===== config.mk =====
export PLATFORM = asap7
export DESIGN_NAME = fifo_rd_packer_flat
export DESIGN_NICKNAME = d
export VERILOG_FILES = /design/src/rtl/fifo_rd_packer_if.sv /design/src/rtl/fifo_rd_packer.sv /design/src/flat_wrapper.sv
export SDC_FILE = /design/constraint.sdc
export NUM_CORES = 1
export LEC_CHECK = 0
export ABC_AREA = 1
export BUFFER_PORTS_ARGS = -buffer_cell BUFx2_ASAP7_75t_R
export CORE_MARGIN = 1
export CORE_UTILIZATION = 58
export CORNER = BC
export CTS_CLUSTER_SIZE = 25
export DETAILED_ROUTE_END_ITERATION = 7
export GPL_TIMING_DRIVEN = 0
export HOLD_SLACK_MARGIN = 6.0
export PLACE_DENSITY = 0.83
export SYNTH_ARGS = -nofsm -noshare
export SYNTH_HDL_FRONTEND = slang
export SYNTH_SLANG_ARGS = --single-unit

===== constraint.sdc =====
# times in ps, capacitances in fF
create_clock -name r_clk -period 255 [get_ports r_clk]
set_input_delay 38.25 -clock r_clk [delete_from_list [all_inputs] [get_ports r_clk]]
set_output_delay 38.25 -clock r_clk [all_outputs]
set_load 10 [all_outputs]

===== src/rtl/fifo_rd_packer_if.sv =====
// Bundles the FIFO read port and the packed-word output stream of fifo_rd_packer.
// The master modport is the packer; the slave modport is the FIFO plus downstream sink.
interface fifo_rd_packer_if #(
    parameter int WIDTH     = 8,
    parameter int LANES     = 4,
    parameter int CNT_WIDTH = 3
);
    logic                   r_empty;
    logic [WIDTH-1:0]       r_data;
    logic                   destination_r_en;

    // Output stream: a word transfers on a cycle with m_valid & m_ready; while
    // m_valid is high and m_ready low, m_data and m_count hold their values.
    logic [WIDTH*LANES-1:0] m_data;
    logic [CNT_WIDTH-1:0]   m_count;
    logic                   m_valid;
    logic                   m_ready;

    modport master (
        input  r_empty, r_data, m_ready,
        output destination_r_en, m_data, m_count, m_valid
    );

    modport slave (
        output r_empty, r_data, m_ready,
        input  destination_r_en, m_data, m_count, m_valid
    );
endinterface


===== src/rtl/fifo_rd_packer.sv =====
// Pops WIDTH-bit FIFO entries and packs LANES of them into one valid/ready output word.
// Define FIFO_RD_PACKER_FLUSH_EN to flush partial words after TIMEOUT idle cycles.
module fifo_rd_packer #(
    parameter int WIDTH     = 8,
    parameter int LANES     = 4,
    parameter int CNT_WIDTH = 3,
    parameter int TIMEOUT   = 16
) (
    input  logic                 r_clk,
    input  logic                 reset,
    fifo_rd_packer_if.master     bus,
    output logic [CNT_WIDTH-1:0] dbg_fill,
    output logic                 dbg_pending
);
    localparam logic [CNT_WIDTH:0]   LANES_X = (CNT_WIDTH+1)'(LANES);
    localparam logic [CNT_WIDTH-1:0] LANES_C = CNT_WIDTH'(LANES);

    logic [CNT_WIDTH-1:0]        fill_q, fill_d;
    logic                        pending_q, pending_d;
    logic [LANES-1:0][WIDTH-1:0] acc_q, acc_d;
    logic [WIDTH*LANES-1:0]      m_data_q, m_data_d;
    logic [CNT_WIDTH-1:0]        m_count_q, m_count_d;
    logic                        m_valid_q, m_valid_d;

    logic rd_core;
    logic slot_free;
    logic full_go;
    logic flush_go;
    logic load;

    // Reads in flight count against free lanes so every popped entry has a slot.
    assign rd_core   = !bus.r_empty &&
                       (({1'b0, fill_q} + {{CNT_WIDTH{1'b0}}, pending_q}) < LANES_X);
    assign slot_free = !m_valid_q || bus.m_ready;
    assign full_go   = (fill_q == LANES_C) && slot_free;
    assign load      = full_go || flush_go;

`ifdef FIFO_RD_PACKER_FLUSH_EN
    localparam int                IDLE_W    = $clog2(TIMEOUT + 1);
    localparam logic [IDLE_W-1:0] TIMEOUT_C = IDLE_W'(TIMEOUT);

    logic [IDLE_W-1:0] idle_q, idle_d;

    // A partial word only goes out once it has been stranded with no read in flight.
    assign flush_go = (idle_q == TIMEOUT_C) && slot_free && !pending_q;

    always_comb begin
        idle_d = '0;
        if (!flush_go && (fill_q != '0) && (fill_q < LANES_C) && !pending_q && bus.r_empty) begin
            idle_d = (idle_q == TIMEOUT_C) ? idle_q : idle_q + 1'b1;
        end
    end

    always_ff @(posedge r_clk or posedge reset) begin
        if (reset) begin
            idle_q <= '0;
        end else begin
            idle_q <= idle_d;
        end
    end
`else
    logic unused_timeout;
    assign unused_timeout = (TIMEOUT > 0);
    assign flush_go       = 1'b0;
`endif

    always_comb begin
        acc_d     = acc_q;
        fill_d    = fill_q;
        m_data_d  = m_data_q;
        m_count_d = m_count_q;
        m_valid_d = m_valid_q;
        pending_d = rd_core;

        if (m_valid_q && bus.m_ready) begin
            m_valid_d = 1'b0;
        end

        if (pending_q) begin
            for (int i = 0; i < LANES; i++) begin
                if (fill_q == CNT_WIDTH'(i)) begin
                    acc_d[i] = bus.r_data;
                end
            end
            fill_d = fill_q + 1'b1;
        end

        // Lanes at or above fill are stale from an earlier word, so they are zeroed.
        if (load) begin
            for (int i = 0; i < LANES; i++) begin
                m_data_d[i*WIDTH +: WIDTH] = (CNT_WIDTH'(i) < fill_q) ? acc_q[i] : '0;
            end
            m_count_d = fill_q;
            m_valid_d = 1'b1;
            fill_d    = '0;
        end
    end

    always_ff @(posedge r_clk or posedge reset) begin
        if (reset) begin
            fill_q    <= '0;
            pending_q <= 1'b0;
            acc_q     <= '0;
            m_data_q  <= '0;
            m_count_q <= '0;
            m_valid_q <= 1'b0;
        end else begin
            fill_q    <= fill_d;
            pending_q <= pending_d;
            acc_q     <= acc_d;
            m_data_q  <= m_data_d;
            m_count_q <= m_count_d;
            m_valid_q <= m_valid_d;
        end
    end

    assign bus.destination_r_en = rd_core && !reset;
    assign bus.m_data           = m_data_q;
    assign bus.m_count          = m_count_q;
    assign bus.m_valid          = m_valid_q;
    assign dbg_fill             = fill_q;
    assign dbg_pending          = pending_q;
endmodule

===== src/flat_wrapper.sv =====
// flat-port wrapper written by rule: the top's interface ports become plain ports
module fifo_rd_packer_flat 
#(
    parameter int WIDTH     = 8,
    parameter int LANES     = 4,
    parameter int CNT_WIDTH = 3,
    parameter int TIMEOUT   = 16
)
  (r_clk, reset, dbg_fill, dbg_pending, bus_r_empty, bus_r_data, bus_m_ready, bus_destination_r_en, bus_m_data, bus_m_count, bus_m_valid);
  fifo_rd_packer_if #(.WIDTH(WIDTH), .LANES(LANES), .CNT_WIDTH(CNT_WIDTH)) bus_i ();
  input  logic r_clk;
  input  logic reset;
  output logic [CNT_WIDTH-1:0] dbg_fill;
  output logic dbg_pending;
  input wire logic [$bits(bus_i.r_empty)-1:0] bus_r_empty;
  input wire logic [$bits(bus_i.r_data)-1:0] bus_r_data;
  input wire logic [$bits(bus_i.m_ready)-1:0] bus_m_ready;
  output wire logic [$bits(bus_i.destination_r_en)-1:0] bus_destination_r_en;
  output wire logic [$bits(bus_i.m_data)-1:0] bus_m_data;
  output wire logic [$bits(bus_i.m_count)-1:0] bus_m_count;
  output wire logic [$bits(bus_i.m_valid)-1:0] bus_m_valid;
  assign bus_i.r_empty = bus_r_empty;
  assign bus_i.r_data = bus_r_data;
  assign bus_i.m_ready = bus_m_ready;
  assign bus_destination_r_en = bus_i.destination_r_en;
  assign bus_m_data = bus_i.m_data;
  assign bus_m_count = bus_i.m_count;
  assign bus_m_valid = bus_i.m_valid;
  fifo_rd_packer #(.WIDTH(WIDTH), .LANES(LANES), .CNT_WIDTH(CNT_WIDTH), .TIMEOUT(TIMEOUT)) u_core (.r_clk(r_clk), .reset(reset), .bus(bus_i), .dbg_fill(dbg_fill), .dbg_pending(dbg_pending));
endmodule

---- Word-level counts from Yosys, hierarchy flattened ----
Cells that the tools add are included.
Widths: inputs -> output; s select.
cells by class
  order comparisons ....................... 5
  equal/unequal tests ..................... 4
  add/subtract/negate cells ............... 2
  reduce and logical (&&, ||, !) cells .... 15
  multiplexer cells ....................... 8
operator list
  cell                 number
  $mux 8               4
  $reduce_and 2->1     4
  $eq 3x2->1 const B   2
  $lt 1x3->1 const A   2
  $lt 2x3->1 const A   2
  $mux 3               2
  $add 3x1->4          1
  $logic_and 1x1->1    4
  $lt 4x3->1 const B   1
  $reduce_bool 2->1    2
  $add 3x1->3 const B  1
  $eq 3x1->1 const B   1
  $eq 3x3->1 const B   1
  $logic_not 1->1      3
  $logic_not 3->1      1
  $mux 1               2
  $logic_or 1x1->1     1
word-level totals
  word-level logic and storage cells ...... 43
  output and inout bits ................... 41
  register bits after elaboration ......... 72
  input bits .............................. 12

---- Logic depth before layout (Yosys ltp) ----
Gate-level depths: netlist of run 1.
  depth after elaboration ................. 4
  mapped depth ............................ 7
  gate-level depth less buffers ........... 5

---- Least setup slack after synthesis of run 1 ----
OpenSTA, ideal clock, no wires.
  kind .................................... flip-flop to output port
  start ................................... register u_core.pending_q (netlist: u_core.dbg_pending)
  end ..................................... output bus_destination_r_en
  arrival ................................. 171.1 ps
  buffers on the path ..................... 0
  stages on the path, launching flop included .. 5
  data required time ...................... 216.8 ps
  setup slack ............................. 45.6 ps
  path through ............................ DFFASRHQNx1 -> INVx1 -> NAND2x1 -> NAND2x1 -> NOR3x1
between the ends
  longest elaborated chain between the ends .. 4
ends and longest elaborated chain
  item                    RTL line               source
  start, declared         fifo_rd_packer.sv:19   logic pending_q, pending_d;
  start signal, assigned  fifo_rd_packer.sv:109  pending_q <= pending_d;
  $add 3x1->4             fifo_rd_packer.sv:33   (({1'b0, fill_q} + {{CNT_WIDTH{1'b0}}, pending_q}) < LANES_X);
  $lt 4x3->1              fifo_rd_packer.sv:33
  $logic_and 1x1->1       fifo_rd_packer.sv:32   assign rd_core = !bus.r_empty &&
  $logic_and 1x1->1       fifo_rd_packer.sv:117  assign bus.destination_r_en = rd_core && !reset;
  end, declared           flat_wrapper.sv:18     output wire logic [$bits(bus_i.destination_r_en)-1:0] bus_destination_r_en;
No other way between the ends.

---- Worst setup path after layout of run 1 ----
  start ................................... register u_core.fill_q[2] (netlist: u_core.dbg_fill[2])
  end ..................................... output bus_destination_r_en
between the ends
  longest elaborated chain between the ends .. 4
ends and longest elaborated chain
  item                    RTL line               source
  start, declared         fifo_rd_packer.sv:18   logic [CNT_WIDTH-1:0] fill_q, fill_d;
  start signal, assigned  fifo_rd_packer.sv:108  fill_q <= fill_d;
  $add 3x1->4             fifo_rd_packer.sv:33
  $lt 4x3->1              fifo_rd_packer.sv:33
  $logic_and 1x1->1       fifo_rd_packer.sv:32
  $logic_and 1x1->1       fifo_rd_packer.sv:117
No other way between the ends.

==> results of run 1 <==
==> worst paths after layout <==
kind | start | cells past startpoint | slack [ps] | endpoint
max | u_core.dbg_fill[2] | 5 | 9 | bus_destination_r_en
min | bus_r_data[6] | 3 | 11 | u_core.acc_q[22]
max reg2reg | u_core.dbg_fill[2] | 7 | 68 | u_core.acc_q[31]
min reg2reg | u_core.bus.m_count[0] | 1 | 42 | u_core.bus.m_count[0]
max in group asynchronous | reset | 3 | 172 | u_core.bus.m_data[2]
min in group asynchronous | reset | 2 | 12 | u_core.acc_q[16]
==> critical path: stages (launching register included) <==
cell	delay (ps)
DFFASRHQNx1	45
BUFx6f	19
BUFx2	29
NAND2x1	25
NOR3x1	11
BUFx2	26
==> Yosys cell counts <==
cell         instances
INVx1               73
NOR2x1              17
NOR2x2               2
BUFx4f               1
AOI21x1              8
XNOR2x2              1
BUFx6f               4
BUFx3                6
AND2x4               1
OAI21x1             57
NAND3x1             32
NAND2x2              7
BUFx2                9
DFFASRHQNx1         72
INVx5                1
TIEHIx1              1
OA21x2               9
NAND2x1             52
NOR3x1               1
AND3x1               8
INVx2                1
AO21x1              11
==> layout make-up <==
cell class	count	area [sq um]	area share (%)
Timing Repair Buffer	55	4.257	6.392
Clock inverter	4	0.3208	0.4816
Clock buffer	12	1.181	1.773
Sequential cell	72	27.29	40.98
Tie cell	72	3.149	4.729
Tap cell	70	2.041	3.065
Inverter	75	3.368	5.057
Buffer	20	1.881	2.824
Multi-Input combinational cell	206	23.11	34.70
==> where the power goes <==
| group | internal (mW) | total, mW | switching [mW] |
|---|---|---|---|
| combinational | 0.446 | 1.61 | 1.16 |
| clock | 0.109 | 0.266 | 0.157 |
| sequential | 0.734 | 0.821 | 0.0875 |
==> per-layer routing <==
layer | GRT usage (%) | vias to the layer above
M5 | 3.700 | 4
M3 | 17.56 | 202
M7 | 0 | -
M1 | - | 1357
M2 | 20.48 | 1873
M6 | 0 | 0
M4 | 3.488 | 40
==> through the flow <==
| step | power, mW | area, sq um | worst slack [ps] | std cells | utilization, % |
|---|---|---|---|---|---|
| floorplan | 2.223 | 58.79 | 45.63 | 445 | - |
| finish | 2.696 | 66.60 | 8.683 | 586 | 72.51 |
| global placement | 2.431 | 64.62 | 38.98 | 567 | 70.35 |
| global route | 2.789 | 66.60 | 1.037 | 586 | 72.51 |
| detailed placement | 2.450 | 64.95 | 65.33 | 568 | 70.71 |
| CTS | 2.706 | 66.53 | 10.38 | 585 | 72.43 |
==> cell families after synthesis <==
family | after synthesis | synth area share (%)
DFF | 72 | 49.02
AOI/OAI and AO/OA | 85 | 16.99
buffers and inverters | 95 | 9.400
and+or+nand+nor | 120 | 24.22
other | 1 | 0.07855
xor gates and xnor gates | 1 | 0.2880
==> state kept, by name, indices dropped and copies added, names as in the netlist <==
register	count
u_core.dbg_pending	1
u_core.bus.m_data	32
u_core.bus.m_count	3
u_core.bus.m_valid	1
u_core.acc_q	32
u_core.dbg_fill	3
==> impl_metrics.yaml, run 1 <==
status:
  status: "completed"
worst_setup_path:
  crit_type: "reg2out"
  critPathMaxFanout: 10
  cp.required_ps: 217
  crit_path_end_kind: "output pin"
  cp.arrival_ps: 208
  startpoint_type: "flip-flop"
sta:
  setup_viol: 0
  max_slew.worst_pin.slew_ps: 106.0
  period_share_pct: 96.59
  period_needed_ps: 246.3
  relSlewSlack_pct: 66.86
  finalHoldViolCount: 0
  fmax_mhz: 4060
  holdWs_ps: 11.38
  rsz0062_at_grt: "no"
  slew_viol_final: 0
  skew_ps: 3.705
  setup_tns_ps: 0
floorplan:
  die_h_um: 11.80
  die_w_um: 11.80
  start_util_pct: 60.62
  row_count: 35
  core_area_sq_um: 91.85
  dieArea_sq_um: 139.2
  io_pins: 53
clocking:
  cts_max_level: 3
  clock_sinks: 72
  cts-hold-fix-buffers: 1
  cts_buffer_depth: 2
  numCtsBuffers: 9
  insertion_delay_ps: 47
  postCtsSetupRepairBufs: 0
  cts_tree: "built"
  root_buffer: "BUFx2"
  path_clk_slew_ps: 28
  ctsResizeCount: 0
logic_synthesis:
  synth-seq-cells: 72
  yosysSeqAreaShare_pct: 49.02
  ys_types: 22
  synth_area_leaders: "DFFASRHQNx1, OAI21x1, NAND3x1"
  yosys.area.top_type: "DFFASRHQNx1"
  synthCells: 374
  synth_area_sq_um: 55.68
  ys_warn_count: 1
  synth.avg_cell_area_sq_um: 0.1489
  synthDominantCellAreaShare_pct: 49.02
global_routing:
  overflow: 0
  grt_usage_pct: 9.133
  grt_pass1_vias: 3350
  grt_pass1_wl_um: 1602
  grt_max_degree: 43
placed_design:
  dp.final_hpwl_um: 704.1
  io_buffers: 52
  gp_congestion: 0.5355
layout:
  final_cell_mix: "INVx1, BUFx2, DFFASRHQNx1, TIEHIx1, OAI21x1"
  drive_gt1_share_pct: 22.09
  antenna_cells: 0
  syn_to_final_growth_pct: 19.61
  layout.nets: 523
  fill_cells: 467
drt:
  drt_iter0_drc: 88
  wl_m2_um: 330
  routed.top_layer: "M6"
  m4_length_um: 118
  ant_nets: 0
  viasPerCell: 5.932
  first_pass_iters: 3
  route.m3.wl_um: 462
  wl_per_cell_um: 1.625
  num_vias: 3476
  drt_wl_total_um: 952
  drc: 0
worst_hold_path:
  holdCritPathClass: "in2reg"
power_and_ir_drop:
  irDropWorstVdd_v: 0.01089
  p_per_area_mw_per_mm2: 40480
  p_leak_nw: 29.30
job:
  maxCapViolations: 0
Power figures use the tool's default switching activity.
==> inputs of run 2 (changes only) <==
BUFFER_PORTS_ARGS = not set   (was -buffer_cell BUFx2_ASAP7_75t_R)
CORE_UTILIZATION = 60   (was 58)
DONT_BUFFER_PORTS = 1   (was not set)
PLACE_DENSITY = 0.8   (was 0.83)
==> impl_metrics.yaml, run 2 (synthesized netlist as in run 1, its figures left out) <==
layout:
  final_area_sq_um: 64.02
  fill_cells: 487
  antenna_cells: 0
  final_util_pct: 70.88
  final_cell_mix: "DFFASRHQNx1, TIEHIx1, INVx1"
  layout.nets: 485
  drive_gt1_share_pct: 16.32
  syn_to_final_growth_pct: 14.98
drt:
  drt_wl_total_um: 935
  first_pass_iters: 2
  wl_m2_um: 323
  viasPerCell: 6.119
  ant_nets: 0
  drc: 0
  drt_iter0_drc: 66
  wl_per_cell_um: 1.706
  m4_length_um: 103
  route.m3.wl_um: 479
  num_vias: 3353
global_routing:
  gr-usage-m3_pct: 18.18
  grt_pass1_vias: 3179
  top_usage_layer: "M2"
  use_m4_pct: 3.045
  grt_pass1_wl_um: 1507
  grt_max_degree: 39
  overflow: 0
  grt_util_m2_pct: 18.98
  grt_usage_pct: 8.700
worst_hold_path:
  holdCritPathClass: "in2reg"
worst_setup_path:
  critPathMaxFanout: 10
  crit_type: "reg2out"
  cp.required_ps: 217
  startpoint_type: "flip-flop"
  crit_path_end_kind: "output pin"
  cp.arrival_ps: 199
sta:
  max_slew.worst_pin.slew_ps: 120.2
  period_share_pct: 93.11
  setup_tns_ps: 0
  fmax_mhz: 4212
  period_needed_ps: 237.4
  holdWs_ps: 12.10
  skew_ps: 4.265
  relSlewSlack_pct: 62.45
  slew_viol_final: 0
  setup_viol: 0
  finalHoldViolCount: 0
  rsz0062_at_grt: "no"
floorplan:
  die_h_um: 11.63
  row_count: 35
  core_area_sq_um: 90.32
  start_util_pct: 61.65
  io_pins: 53
  die_w_um: 11.63
  dieArea_sq_um: 135.3
clocking:
  path_clk_slew_ps: 25
  insertion_delay_ps: 47
  cts_tree: "built"
  cts_buffer_depth: 2
  clock_sinks: 72
  root_buffer: "BUFx2"
  cts_max_level: 3
  numCtsBuffers: 9
placed_design:
  gp_congestion: 0.5413
  io_buffers: 0
  dp.final_hpwl_um: 686.1
  placed_cell_area_sq_um: 61.16
status:
  status: "completed"
power_and_ir_drop:
  p_leak_nw: 27.80
  irDropWorstVdd_v: 0.01160
  p_per_area_mw_per_mm2: 40480
job:
  maxCapViolations: 0
==> run 2: layout make-up <==
type                    count  area [sq um]  area share [%]
multi-input cells         206         23.24           36.30
clock buffers              12         1.196           1.867
repair buffers             17         1.531           2.391
plain buffers              20         1.881           2.938
well taps                  70         2.041           3.188
clock inverters             4        0.3062          0.4783
tie cells                  72         3.149           4.919
inverters                  75         3.383           5.284
flip-flops and latches     72         27.29           42.63
==> run 2: repair_timing <==
action | 4_1_cts | 5_1_grt
hold buffers | 12 | 1
hold endpoints to repair | 60 | 1
setup endpoints to repair | 1 | 1
gates resized for setup | 2 | 0
pin swaps | 0 | 0
setup buffers | 0 | 3
==> run 2: per-stage QoR <==
stage | setup WS [ps] | std cells | power (mW)
floorplan | 45.63 | 445 | 2.223
finish | 17.57 | 548 | 2.592
global placement | 32.91 | 515 | 2.312
CTS | 6.283 | 544 | 2.595
detailed placement | 32.07 | 516 | 2.329
global route | 10.81 | 548 | 2.674
==> run 2: final timing paths <==
check | start | cells past startpoint | end | slack [ps]
max | u_core.dbg_fill[2] | 4 | bus_destination_r_en | 18
min | bus_m_ready | 3 | u_core.bus.m_valid | 12
max reg2reg | u_core.dbg_fill[0] | 7 | u_core.acc_q[16] | 47
min reg2reg | u_core.bus.m_count[0] | 1 | u_core.bus.m_count[0] | 41
max in group asynchronous | reset | 3 | u_core.bus.m_data[3] | 167
min in group asynchronous | reset | 2 | u_core.bus.m_data[16] | 14
==> run 2: critical path: stages (launching register included) <==
cell and delay (ps):
DFFASRHQNx1 45, BUFx6f 19, BUFx2 29, NAND2x1 28, NOR3x2 26
==> run 2: routing by layer <==
layer  share of wire, %  vias up
M7                    0        -
M1                    -     1280
M4                   11       36
M3                   51      183
M2                   35     1854
M6                    0        0
M5                  3.1        0
==> run 2: power by group <==
part           internal [mW]  switching (mW)  total (mW)
Combinational          0.366            1.14        1.51
Sequential             0.734          0.0857       0.819
Clock                  0.114           0.153       0.267
==> inputs of run 3 (changes only) <==
CORE_MARGIN = 1.5   (was 1)
==> impl_metrics.yaml, run 3 (synthesized netlist as in run 1, its figures left out) <==
worst_hold_path:
  whs_path_depth: 3
  holdCritPathClass: "in2reg"
drt:
  drt_iter0_drc: 47
  m4_length_um: 122
  wl_m2_um: 324
  route.m3.wl_um: 479
  num_vias: 3342
  viasPerCell: 6.132
  ant_nets: 0
  first_pass_iters: 4
  drc: 0
  drt_wl_total_um: 959
  wl_per_cell_um: 1.760
worst_setup_path:
  crit_path_end_kind: "output pin"
  reg2regPathDepth: 7
  cp_slowest_cell: "DFFASRHQNx1"
  cp.arrival_ps: 209
  slowest_delay_ps: 64
  startpoint_type: "flip-flop"
  cp.required_ps: 217
  cp_cell_sequence: "INVx2 > NAND2x1 > NAND2x1 > NOR3x2"
  critPathMaxFanout: 5
  crit_type: "reg2out"
  crit_path_frequent_cell: "NAND2x1"
status:
  status: "completed"
sta:
  period_needed_ps: 247.1
  setup_tns_ps: 0
  relSlewSlack_pct: 59.00
  fmax_mhz: 4046
  rsz0062_at_grt: "no"
  period_share_pct: 96.92
  max_slew.worst_pin.slew_ps: 131.2
  fin_ws_ps: 7.853
  setup_viol: 0
  finalHoldViolCount: 0
  skew_ps: 3.932
  slew_viol_final: 0
placed_design:
  io_buffers: 0
  dp_slack_ps: 32.04
  gp_congestion: 0.5403
  dp.final_hpwl_um: 713.3
clocking:
  root_buffer: "BUFx2"
  insertion_delay_ps: 47
  numCtsBuffers: 9
  cts_max_level: 3
  postCtsSetupRepairBufs: 0
  cts_buffer_depth: 2
  cts_tree: "built"
  clock_sinks: 72
  path_clk_slew_ps: 25
floorplan:
  start_util_pct: 61.30
  core_area_sq_um: 90.83
  row_count: 35
  die_w_um: 12.63
  dieArea_sq_um: 159.6
  io_pins: 53
  die_h_um: 12.63
power_and_ir_drop:
  irDropWorstVdd_v: 0.009879
  p_per_area_mw_per_mm2: 40790
  p_leak_nw: 27.75
layout:
  drive_gt1_share_pct: 15.79
  layout.nets: 482
  final_cell_mix: "DFFASRHQNx1, TIEHIx1, INVx1"
  syn_to_final_growth_pct: 14.85
  fill_cells: 500
  antenna_cells: 0
global_routing:
  grt_pass1_wl_um: 1504
  grt_max_degree: 38
  grt_pass1_vias: 3039
  grt_usage_pct: 7.343
  overflow: 0
job:
  maxCapViolations: 0
==> run 3: changes by cell type in the layout (fill, tap and decap cells not counted), sizes merged <==
cell | before | now
INV | 79 | 76
==> run 3: per-layer routing <==
| metal | vias up | part of all wire [%] | global-route usage, % |
|---|---|---|---|
| M3 | 200 | 50 | 14.93 |
| M6 | 0 | 0 | 0 |
| M7 | - | 0 | 0 |
| M4 | 40 | 13 | 3.021 |
| M1 | 1274 | - | - |
| M2 | 1826 | 34 | 15.55 |
| M5 | 2 | 3.2 | 2.450 |
==> run 3: worst max-delay path, delay by kind of cell (launching register included) <==
kind,cells,cell delay [ps]
simple gates,3,65
flops,1,64
buf+inv,1,30
==> run 3: stage by stage <==
step                power, mW  instance area, sq um  hold WS (ps)  utilization, %  std cells
finish                  2.608                 63.95         10.81           70.40        545
global route            2.690                 63.95         9.803           70.40        545
CTS                     2.618                 63.74         6.932           70.18        544
detailed placement      2.333                 61.16         34.62           67.34        516
global placement        2.315                 60.83         34.36           66.97        515
floorplan               2.223                 58.79         34.00               -        445
==> run 3: area by class of cell <==
| class | instances | area (sq um) | share of cell area (%) |
|---|---|---|---|
| tap | 70 | 2.041 | 3.192 |
| clock inverter | 1 | 0.07290 | 0.1140 |
| inverter | 75 | 3.383 | 5.290 |
| sequential | 72 | 27.29 | 42.68 |
| multi-input combinational | 206 | 23.24 | 36.34 |
| buffer | 20 | 1.881 | 2.941 |
| clock buffer | 15 | 1.618 | 2.531 |
| tie | 72 | 3.149 | 4.925 |
| timing repair buffer | 14 | 1.268 | 1.984 |
==> run 3: final timing paths <==
path,to,from,slack (ps)
min in group asynchronous,u_core.bus.m_valid,reset,14
max in group asynchronous,u_core.bus.m_data[2],reset,172
setup / recovery,bus_destination_r_en,u_core.dbg_pending,8
setup reg to reg,u_core.acc_q[23],u_core.dbg_fill[0],44
hold reg to reg,u_core.bus.m_count[0],u_core.bus.m_count[0],41
hold / removal,u_core.bus.m_valid,bus_m_ready,11
==> run 3: repair_timing <==
item,CTS,global route
setup endpoints to repair,1,1
endpoints found under the hold margin,51,1
gates resized for setup,1,1
hold buffers,12,1
==> run 3: where the power goes <==
part | internal, mW | total (mW) | leakage [nW] | switching, mW
Sequential | 0.734 | 0.820 | 8.43 | 0.0861
Clock | 0.147 | 0.292 | 1.29 | 0.145
Combinational | 0.359 | 1.50 | 18.0 | 1.14
